--- config.mk ---
export PLATFORM = ihp-sg13g2
export DESIGN_NAME = sdramtx_pack
export DESIGN_NICKNAME = d
export VERILOG_FILES = /design/src/rtl/sdramtx_pkg.sv /design/src/rtl/sdramtx_fifo.sv /design/src/rtl/sdramtx_pack.sv
export SDC_FILE = /design/constraint.sdc
export NUM_CORES = 1
export LEC_CHECK = 0
export ABC_CLOCK_PERIOD_IN_PS = 1660
export BUFFER_PORTS_ARGS = -buffer_cell sg13g2_buf_4
export CAP_MARGIN = 15
export CORE_ASPECT_RATIO = 1.2
export CORE_MARGIN = 22
export CORE_UTILIZATION = 34
export CTS_BUF_LIST = sg13g2_buf_8 sg13g2_buf_16
export CTS_CLUSTER_DIAMETER = 200
export DETAILED_ROUTE_END_ITERATION = 6
export SYNTH_ARGS = -nofsm -noshare
export SYNTH_HDL_FRONTEND = slang
export SYNTH_HIERARCHICAL = 1
export SYNTH_SLANG_ARGS = --single-unit
--- constraint.sdc ---
create_clock -name clk -period 1.66 [get_ports clk]
set_input_delay 0.415 -clock clk [delete_from_list [all_inputs] [get_ports clk]]
set_output_delay 0.415 -clock clk [all_outputs]
set_load 0.1 [all_outputs]
--- src/rtl/sdramtx_pkg.sv ---
// Shared encodings and entry layout for the SDRAM write-data packer.
package sdramtx_pkg;

  localparam int PM_PHASE    = 0;
  localparam int PM_TWOBEAT  = 1;
  localparam int PM_FASTPACK = 2;

  // Channel word positions inside one FIFO entry {state, slow, fast}.
  localparam int SLOT_FAST  = 0;
  localparam int SLOT_SLOW  = 1;
  localparam int SLOT_STATE = 2;

  function automatic int entry_width(input int ch_w);
    return 3 * ch_w;
  endfunction

endpackage

--- src/rtl/sdramtx_fifo.sv ---
// Synchronous FIFO with a two-deep head view and pop-1/pop-2 controls.
module sdramtx_fifo #(
  parameter int WIDTH = 48,
  parameter int DEPTH = 8
) (
  input  logic                     clk,
  input  logic                     reset,
  input  logic                     push,
  input  logic [WIDTH-1:0]         wdata,
  input  logic                     pop1,
  input  logic                     pop2,
  output logic [WIDTH-1:0]         head,
  output logic [WIDTH-1:0]         head_next,
  output logic [$clog2(DEPTH):0]   level,
  output logic                     full
);

  localparam int AW = $clog2(DEPTH);
  localparam int LW = AW + 1;

  logic [WIDTH-1:0] mem [DEPTH];
  logic [AW-1:0]    wptr;
  logic [AW-1:0]    rptr;
  logic [1:0]       pop_cnt;

  // The caller guarantees push only when not full and pops only with enough data.
  assign pop_cnt = pop2 ? 2'd2 : (pop1 ? 2'd1 : 2'd0);

  always_ff @(posedge clk or negedge reset) begin
    if (!reset) begin
      wptr  <= '0;
      rptr  <= '0;
      level <= '0;
    end else begin
      if (push) wptr <= wptr + AW'(1);
      rptr  <= rptr + AW'(pop_cnt);
      level <= level + LW'(push) - LW'(pop_cnt);
    end
  end

  always_ff @(posedge clk) begin
    if (push) mem[wptr] <= wdata;
  end

  assign head      = mem[rptr];
  assign head_next = mem[rptr + AW'(1)];
  assign full      = (level == LW'(DEPTH));

endmodule

--- src/rtl/sdramtx_pack.sv ---
// SDRAM write-data packer: buffers AVC vectors and serves 2*CH_W-bit DQ beats
// in phase-select, two-beat or fast-pack mode.
module sdramtx_pack
  import sdramtx_pkg::*;
#(
  parameter int CH_W      = 16,
  parameter int DEPTH     = 8,
  parameter int PACK_MODE = 0
) (
  input  logic                    clk,
  input  logic                    reset,
  input  logic                    in_valid,
  output logic                    in_ready,
  input  logic [CH_W-1:0]         in_fast,
  input  logic [CH_W-1:0]         in_slow,
  input  logic [CH_W-1:0]         in_state,
  input  logic                    burst_start,
  input  logic                    dq_req,
  output logic [2*CH_W-1:0]       dq_out,
  output logic                    dq_valid,
  output logic [$clog2(DEPTH):0]  level,
  output logic                    underrun
);

  localparam int EW = entry_width(CH_W);
  localparam int LW = $clog2(DEPTH) + 1;

  logic [EW-1:0]     wdata;
  logic [EW-1:0]     head;
  logic [EW-1:0]     head_next;
  logic              full;
  logic              push;
  logic              pop1;
  logic              pop2;
  logic              sufficient;
  logic              serve;
  logic [1:0]        bcnt;
  logic [1:0]        eff_bcnt;
  logic              sb;
  logic              sb_next;
  logic [2*CH_W-1:0] beat;
  logic [CH_W-1:0]   head_fast;
  logic [CH_W-1:0]   head_slow;
  logic [CH_W-1:0]   head_state;
  logic [CH_W-1:0]   next_fast;
  logic              unused_next;

  assign in_ready = reset && !full;
  assign push     = in_valid && in_ready;

  always_comb begin
    wdata = '0;
    wdata[SLOT_FAST*CH_W  +: CH_W] = in_fast;
    wdata[SLOT_SLOW*CH_W  +: CH_W] = in_slow;
    wdata[SLOT_STATE*CH_W +: CH_W] = in_state;
  end

  sdramtx_fifo #(
    .WIDTH (EW),
    .DEPTH (DEPTH)
  ) u_fifo (
    .clk       (clk),
    .reset     (reset),
    .push      (push),
    .wdata     (wdata),
    .pop1      (pop1),
    .pop2      (pop2),
    .head      (head),
    .head_next (head_next),
    .level     (level),
    .full      (full)
  );

  assign head_fast   = head[SLOT_FAST*CH_W  +: CH_W];
  assign head_slow   = head[SLOT_SLOW*CH_W  +: CH_W];
  assign head_state  = head[SLOT_STATE*CH_W +: CH_W];
  assign next_fast   = head_next[SLOT_FAST*CH_W +: CH_W];
  assign unused_next = ^head_next;

  assign sufficient = (PACK_MODE == PM_FASTPACK) ? (level >= LW'(2)) : (level != '0);
  assign serve      = dq_req && sufficient;
  // A concurrent burst_start makes this very beat the first of the new burst.
  assign eff_bcnt   = burst_start ? 2'b00 : bcnt;

  always_comb begin
    beat    = '0;
    pop1    = 1'b0;
    pop2    = 1'b0;
    sb_next = sb;
    case (PACK_MODE)
      PM_TWOBEAT: begin
        beat = sb ? {head_state, head_fast} : {head_slow, head_fast};
        if (serve) begin
          pop1    = sb;
          sb_next = !sb;
        end
      end
      PM_FASTPACK: begin
        beat = {next_fast, head_fast};
        pop2 = serve;
      end
      default: begin
        beat = {(eff_bcnt == 2'b10) ? head_slow : head_state, head_fast};
        pop1 = serve;
      end
    endcase
  end

  always_ff @(posedge clk or negedge reset) begin
    if (!reset) begin
      bcnt     <= 2'b00;
      sb       <= 1'b0;
      dq_out   <= '0;
      dq_valid <= 1'b0;
      underrun <= 1'b0;
    end else begin
      dq_valid <= serve;
      sb       <= sb_next;
      if (serve) begin
        dq_out <= beat;
        bcnt   <= eff_bcnt + 2'd1;
      end else if (burst_start) begin
        bcnt   <= 2'b00;
      end
      if (dq_req && !sufficient) underrun <= 1'b1;
    end
  end

endmodule

### Word level (Yosys, flattened, before mapping)

Memory sizes are Yosys's and may differ from the RTL's.
Cells that the tools add are included.

| word-level totals | value |
|---|---|
| bits in registers | 46 |
| memory bits (writable) | 384 |
| input port bits | 53 |
| output and inout port bits | 39 |
| word-level logic and storage cells | 28 |
| memories | 1 |

| cells by class | value |
|---|---|
| $add $sub $neg | 5 |
| eq/ne operators | 2 |
| multiplexer cells | 6 |
| reduce and logical (&&, ||, !) cells | 7 |

Memory list:

| name | depth | width | read ports | clocked after Yosys merged registers in | write ports | RTL line | text |
|---|---|---|---|---|---|---|---|
| u_fifo.mem | 8 | 48 | 1 | 0 | 1 | sdramtx_fifo.sv:21 | `logic [WIDTH-1:0] mem [DEPTH];` |

Operators by type and width:

| cell | count |
|---|---|
| $mux 16 | 1 |
| $add 4x1->4 | 1 |
| $eq 4x4->1 const B | 1 |
| $logic_and 1x1->1 | 4 |
| $mux 2 | 2 |
| $reduce_bool 4->1 | 1 |
| $sub 4x2->4 | 1 |
| $add 3x1->3 const B | 1 |
| $add 3x2->3 | 1 |
| $mux 1 | 3 |
| $add 2x1->2 const B | 1 |
| $eq 2x2->1 const B | 1 |
| $logic_not 1->1 | 2 |

### Depth between registers and ports, before layout

Gate-level depths: netlist (run 1).

| logic depth | value |
|---|---|
| word-level depth | 6 |
| depth in mapped cells | 13 |
| gate-level depth less buffers | 8 |

### By module

The synthesis (run 1) kept the hierarchy.

By module, submodules not included:

| module | times used | cells each | area each (µm²) | sequential area each (µm²) |
|---|---|---|---|---|
| sdramtx_fifo | 1 | 1399 | 38383.3 | 19301.6 |
| sdramtx_pack | 1 | 102 | 2912.1 | 1763.6 |

### Least setup slack after synthesis (run 1)

Ideal clock, no wire load.

| path | value |
|---|---|
| path type | register to register |
| start point | register u_fifo.level[1] |
| end point | memory u_fifo.mem[6][27] |
| library setup time | 0.122 ns |
| arrival | 2.469 ns |
| data required time | 1.538 ns |
| path slack | -0.931 ns |
| stages on the path, launching flop included | 13 |
| path buffers | 5 |
| clock period less this slack | 2.591 ns |
| path through | dfrbpq_1 > buf_1 > or2_1 > nor3_1 > nor2b_1 > and2_1 > buf_16 > nor2b_2 > and3_2 > buf_8 > buf_16 > buf_16 > mux2_1 |

| on the way | value |
|---|---|
| cells in the longest elaborated chain, start to end | 6 |

Ends and longest elaborated chain:

| element | RTL line | text |
|---|---|---|
| start: declaration | sdramtx_fifo.sv:14 | `output logic [$clog2(DEPTH):0] level,` |
| start signal: assignment | sdramtx_fifo.sv:37 | `level <= level + LW'(push) - LW'(pop_cnt);` |
| $eq 4x4->1 | sdramtx_fifo.sv:47 | `assign full = (level == LW'(DEPTH));` |
| via full | sdramtx_pack.sv:31 | `logic full;` |
| $logic_not 1->1 | sdramtx_pack.sv:48 | `assign in_ready = reset && !full;` |
| $logic_and 1x1->1 | sdramtx_pack.sv:48 |  |
| via in_ready | sdramtx_pack.sv:13 | `output logic in_ready,` |
| $logic_and 1x1->1 | sdramtx_pack.sv:49 | `assign push = in_valid && in_ready;` |
| via push | sdramtx_pack.sv:32 | `logic push;` |
| $mux 1 | sdramtx_fifo.sv:42 | `if (push) mem[wptr] <= wdata;` |
| $mux 1 (implied by the code) | sdramtx_fifo.sv:42 |  |
| end: declaration | sdramtx_fifo.sv:21 |  |

The timed path passes the listed nets, and every way through them passes these cells.

### Worst setup path after layout (run 1)

| path | value |
|---|---|
| start point | register u_fifo.level[1] |
| end point | memory u_fifo.mem[1][45] |

| on the way | value |
|---|---|
| cells in the longest elaborated chain, start to end | 6 |

Ends and longest elaborated chain:

| element | RTL line |
|---|---|
| $eq 4x4->1 | sdramtx_fifo.sv:47 |
| via full | sdramtx_pack.sv:31 |
| $logic_not 1->1 | sdramtx_pack.sv:48 |
| $logic_and 1x1->1 | sdramtx_pack.sv:48 |
| $logic_and 1x1->1 | sdramtx_pack.sv:49 |
| via push | sdramtx_pack.sv:32 |
| $mux 1 | sdramtx_fifo.sv:42 |
| $mux 1 (implied by the code) | sdramtx_fifo.sv:42 |

The timed path passes the listed nets, and every way through them passes these cells.

==> flow_summary_export.csv, run 1 <==
group,metric,value,unit
status,status,"complete, no violations",
timing,drv_fanout,0,
job,maxCapViolCount,0,
finish,diodes,0,
global_route,grt_max_degree,9,
floorplanning,die_w,346,microns
power_and_ir_drop,p_sw,10.1,mW
power_and_ir_drop,p_int,34.4,mW
floorplanning,nWellTaps,0,
setup_path,required,1830,ps
global_route,antenna_found_initial,0,
clock_network,postCtsSetupBuffers,0,
floorplanning,io_pins,92,
timing,finalMaxSlewViolations,0,
timing,setup_viol,0,
hold_path,whs_path_depth,2,
power_and_ir_drop,comb_power_share,29.4,%
clock_network,cts_root_buf,"buf_16",
global_route,global_route.usage.total,5.81,%
detailed_routing,metal3WireLength,30300,microns
power_and_ir_drop,total_power,44.5,mW
setup_path,crit-reg2reg-launch,"u_fifo/level[1]",
finish,drive_gt1_share,15.1,%
finish,final_nets,1917,
timing,maxSlewHeadroom,85.1,%
timing,setup-tns-final,0,ps
detailed_routing,viasPerCell,5.74,
detailed_routing,ant_nets,0,
clock_network,path_clk_slew,20,ps
detailed_routing,dr_wl_metal4,182,microns
setup_path,r2r_end,"u_fifo/mem[1][45]",
global_route,first_global_vias,12300,
floorplanning,rows,95,
logic_synthesis,synthCells,1321,
clock_network,cts_tree,"done",
detailed_routing,drc,0,
finish,area_growth_syn_to_layout,17.8,%
clock_network,cts.htree.levels,3,
floorplanning,die_h,407,microns
timing,hold_viol,0,
placed_design,io_buffer_count,91,
power_and_ir_drop,ir_worst_vdd,22.3,mV
timing,grt_setup_unrepaired,"false",
timing,fin_crit,1510,ps
clock_network,clock_sinks,430,
finish,stdcell_count,1865,
hold_path,worstHoldStart,"burst_start",
timing,fmax,661,MHz
detailed_routing,first_pass_iters,4,
clock_network,clockBufferDepth,3,
setup_path,cp-start-kind,"register",
detailed_routing,dr_total_vias,10700,
clock_network,clock_latency,290,ps
detailed_routing,avgRoutedWirePerCell,33.7,microns
detailed_routing,routed_wl,62900,microns
setup_path,reg2reg_depth,10,
clock_network,post_cts_resized,0,
power_and_ir_drop,pwr-share-clk,19.5,%
power_and_ir_drop,power.density,1010,nW/um^2
setup_path,cp-end-kind,"register",
placed_design,gp_congestion,0.503,
logic_synthesis,synth_area,37300,sq um
global_route,grt_pass1_wl,94500,microns
clock_network,ctsHoldBuffers,0,
timing,worst_pin_slew,373,ps
setup_path,crit_arrival,1680,ps
placed_design,dp.cells,1798,
power_and_ir_drop,leakage,4380,nW
clock_network,cts_made_buffers,63,
floorplanning,start_util,34.4,%
placed_design,post-place-ws,-84.7,ps
setup_path,critPathMaxFanout,8,
hold_path,holdPathEnd,"bcnt[1]",
hold_path,min_path_type,"in2reg",
detailed_routing,drt_iter0_markers,275,
detailed_routing,wl_metal2,32400,microns
floorplanning,die-area,141000,sq um
logic_synthesis,yosysWarnings,4,
floorplanning,core,108000,sq um
timing,skew,9.60,ps
timing,layout_setup_ws,148,ps
global_route,overflow,0,
power_and_ir_drop,p_sw_share,22.7,%
finish,fill_cells,6235,
setup_path,path_class,"reg2reg",
setup_path,rrSetupSlack,150,ps
placed_design,dp_hpwl,47500,microns
logic_synthesis,syn_area_per_cell,28.3,sq um
power_and_ir_drop,power_frac_seq,51.1,%
timing,post-route-period-util,91.1,%
==> worst max path at each step <==
stage	startpoint	depth (start not counted)	slack, ps	end
after floorplan	u_fifo/level[1]	12	-350	u_fifo/mem[6][27]
after global placement	reset	8	-80	u_fifo/mem[1][43]
after detailed placement	reset	8	-80	u_fifo/mem[1][29]
after CTS	u_fifo/level[1]	9	40	u_fifo/mem[1][29]
after global routing	u_fifo/level[1]	10	10	u_fifo/mem[1][46]
final	u_fifo/level[1]	10	150	u_fifo/mem[1][45]
==> metal layers <==
metal / vias to the layer above / track usage [%] / share of wire [%]
Metal2: 4848 / 13.4 / 52
Metal3: 26 / 10.1 / 48
Metal1: 5838 / - / -
Metal4: 0 / 0 / 0.29
Metal5: - / 0 / 0
==> worst max-delay path, cell delays in order, from the launching register on <==
cell and delay [ps]:
dfrbpq_2 220, or2_1 120, nor3_2 40, nor2b_2 60, and2_2 140, buf_1 120, nand3_1 140, buf_4 120
buf_1 80, buf_2 160, mux2_1 170
==> final cells by class <==
| cell class | count | area (sq um) | area share [%] |
|---|---|---|---|
| Sequential cell | 430 | 21100 | 47.9 |
| Multi-Input combinational cell | 730 | 13700 | 31.2 |
| Timing Repair Buffer | 247 | 3390 | 7.72 |
| Clock buffer | 65 | 2950 | 6.70 |
| Tie cell | 385 | 2790 | 6.35 |
| Inverter | 7 | 56.2 | 0.128 |
| Clock inverter | 1 | 7.26 | 0.0165 |
==> cells in the final DEF (no fill, tap or decap), types with 2 or more instances in the layout <==
| cell | n |
|---|---|
| buf_4 | 116 |
| xor2_1 | 2 |
| tiehi | 384 |
| mux2_2 | 6 |
| nor2b_1 | 8 |
| buf_8 | 38 |
| mux4_1 | 51 |
| nor2_1 | 2 |
| xnor2_1 | 11 |
| dfrbpq_2 | 3 |
| nand2_1 | 14 |
| buf_1 | 56 |
| buf_2 | 35 |
| nor2b_2 | 2 |
| nor2_2 | 4 |
| nand2b_1 | 3 |
| inv_1 | 5 |
| dfrbpq_1 | 427 |
| nand3_1 | 2 |
| o21ai_1 | 8 |
| mux2_1 | 597 |
| nor3_2 | 3 |
| a21oi_1 | 6 |
| buf_16 | 67 |
==> sequential cells by signal, summed over array words and instances (netlist names) <==
name	flops
u_fifo/level	4
dq_out	32
underrun	1
u_fifo/mem	384
bcnt	2
u_fifo/rptr	3
u_fifo/wptr	3
dq_valid	1
==> power groups by stage <==
stage / combinational (mW) / sequential, mW / clock [mW]
finish: 13.1 / 22.7 / 8.68
global route: 14.0 / 23.1 / 9.12
CTS: 13.2 / 22.8 / 8.79
detailed placement: 13.2 / 22.9 / 0
global placement: 13.1 / 22.7 / 0
floorplan: 9.72 / 23.5 / 0
==> metrics by stage <==
stage               util, %  hold slack, ps  instance area (sq um)
floorplan                 -             281                  40500
global placement       37.8             276                  41000
detailed placement     37.8             281                  41000
CTS                    40.5             203                  44000
global route           40.6             204                  44000
finish                 40.6             264                  44000
(Power assumes the default switching activity.)
==> run 2, diff against run 1 <==
CORE_UTILIZATION = 61   (was 34)
PLACE_DENSITY = 0.82   (was default)
==> run 2 against run 1 <==
Sequential power about the same. Critical path depth decreased by 1. Clock power decreased by 6.1%. Hold slack got worse by 42 ps. Via count increased by 2.7%. Sequential share of layout area increased by 0.34 points. Sequential cell count unchanged. Clock-buffer cell count unchanged. Cell count decreased by 0.59%. Clock skew increased by 2.2 ps. Routed wire length decreased by 3.3%. Utilization increased by 32 points. Critical path type unchanged.
==> flow_summary_export.csv, run 2 (synthesis results as in run 1) <==
group,metric,value,unit
global_route,overflow,0,
setup_path,critPathMaxFanout,7,
floorplanning,die_h,315,microns
floorplanning,start_util,61.6,%
clock_network,post_cts_resized,0,
hold_path,min_path_type,"in2reg",
power_and_ir_drop,total_power,44.1,mW
finish,regArea,21100,sq um
setup_path,cp-end-kind,"register",
clock_network,cts_root_buf,"buf_8",
timing,worst_pin_slew,312,ps
setup_path,slowest_delay,210,ps
finish,top_regs,"u_fifo/mem x384, dq_out x32, u_fifo/level x4",
floorplanning,die-area,85000,sq um
setup_path,path_common_cell,"nor2b_2",
timing,finalMaxSlewViolations,0,
detailed_routing,routed_wl,60800,microns
finish,stdcell_count,1854,
finish,diodes,0,
finish,fill_cells,2297,
clock_network,clockBufferDepth,3,
floorplanning,die_w,270,microns
timing,setup_viol,0,
floorplanning,core,60500,sq um
timing,fin_hold_ws,222,ps
setup_path,required,1870,ps
finish,drive_gt1_share,14.8,%
power_and_ir_drop,power_frac_seq,51.8,%
placed_design,dp_hpwl,45600,microns
power_and_ir_drop,pwr-share-clk,18.5,%
finish,layout_commonest_cell,"mux2_1",
detailed_routing,dr_total_vias,11000,
timing,hold_viol,0,
setup_path,cp-start-kind,"register",
clock_network,clock_latency,340,ps
global_route,global_route.usage.total,9.34,%
hold_path,whs_path_depth,2,
finish,area_growth_syn_to_layout,17.0,%
job,maxCapViolCount,0,
timing,fmax,660,MHz
power_and_ir_drop,ir_worst_vdd,9.91,mV
clock_network,ctsHoldBuffers,0,
detailed_routing,viasPerCell,5.94,
timing,grt_setup_unrepaired,"false",
placed_design,io_buffer_count,91,
floorplanning,nWellTaps,0,
clock_network,cts_made_buffers,63,
setup_path,cp_cell_sequence,"or2_1, nor3_2, nor2b_2, and2_2, nor2b_2, nand2_1, buf_4, buf_1, mux2_1",
clock_network,cts_tree,"done",
power_and_ir_drop,comb_power_share,29.8,%
finish,largest_register_ffs,384,
detailed_routing,first_pass_iters,6,
floorplanning,rows,71,
setup_path,critPathTopFamily,"simple AND/OR/NAND/NOR gates",
floorplanning,io_pins,92,
placed_design,gp_congestion,0.495,
setup_path,crit_arrival,1730,ps
status,status,"complete, no violations",
setup_path,worstSetupPathDepth,9,
global_route,antenna_found_initial,0,
setup_path,reg2reg_depth,9,
clock_network,cts.htree.levels,3,
power_and_ir_drop,p_sw,10.1,mW
finish,final_nets,1906,
global_route,first_global_vias,12300,
timing,maxSlewHeadroom,87.5,%
setup_path,path_class,"reg2reg",
power_and_ir_drop,p_sw_share,22.9,%
power_and_ir_drop,p_int,34.0,mW
detailed_routing,ant_nets,0,
clock_network,clock_sinks,430,
global_route,grt_max_degree,9,
finish,top_register,"u_fifo/mem",
timing,post-route-period-util,91.3,%
timing,skew,11.8,ps
detailed_routing,drt_iter0_markers,442,
setup_path,cp_num_buf_inv,2,
power_and_ir_drop,power.density,1010,nW/um^2
finish,multi_input_area,13700,sq um
detailed_routing,avgRoutedWirePerCell,32.8,microns
clock_network,path_clk_slew,30,ps
timing,fin_crit,1520,ps
power_and_ir_drop,leakage,1440,nW
setup_path,rrSetupSlack,140,ps
setup_path,cp_slowest_cell,"dfrbpq_2",
timing,drv_fanout,0,
detailed_routing,drc,0,
placed_design,dp.cells,1788,
clock_network,postCtsSetupBuffers,0,
finish,most-common-layout-cells,"mux2_1, dfrbpq_1, tiehi, buf_4, buf_16",
global_route,grt_pass1_wl,92100,microns
-- run 2: changes by cell type in the layout (fill, tap and decap cells not counted), sizes merged --
cell  delta
buf     -11
-- run 2: area by class of cell --
cell class                      instances  area share [%]
Tie cell                              385            6.40
Multi-Input combinational cell        730            31.4
Timing Repair Buffer                  236            7.51
Clock inverter                          1          0.0166
Clock buffer                           65            6.30
Inverter                                7           0.129
Sequential cell                       430            48.3
-- run 2: through the flow --
step	utilization [%]	worst slack, ps	cell area (sq um)	TNS, ps
floorplan	-	-352	40500	-88280
global placement	67.6	58.5	40900	0
detailed placement	67.6	42.6	40900	0
CTS	72.1	126	43700	0
global route	72.1	41.8	43700	0
finish	72.1	144	43700	0
-- run 2: power groups by stage --
stage	sequential, mW	combinational [mW]	clock (mW)
after global routing	23.2	13.9	8.51
after detailed placement	22.9	13.1	0
after CTS	22.8	13.2	8.18
final	22.8	13.1	8.15
after global placement	22.7	12.9	0
after floorplan	23.5	9.72	0
-- run 2: final timing paths --
check / from / to
max: u_fifo/level[1] / u_fifo/mem[0][47]
min: burst_start / bcnt[1]
max reg2reg: u_fifo/level[1] / u_fifo/mem[0][47]
min reg2reg: underrun / underrun
max in group asynchronous: reset / dq_out[29]
min in group asynchronous: reset / dq_out[21]
-- run 2: metal layers --
metal | vias to the layer above | track usage (%) | wire, microns | share of wire (%)
Metal1 | 5809 | - | - | -
Metal2 | 5121 | 24.4 | 35000 | 58
Metal3 | 74 | 14.1 | 25400 | 42
Metal4 | 0 | 0 | 438 | 0.72
Metal5 | - | 0 | 0 | 0
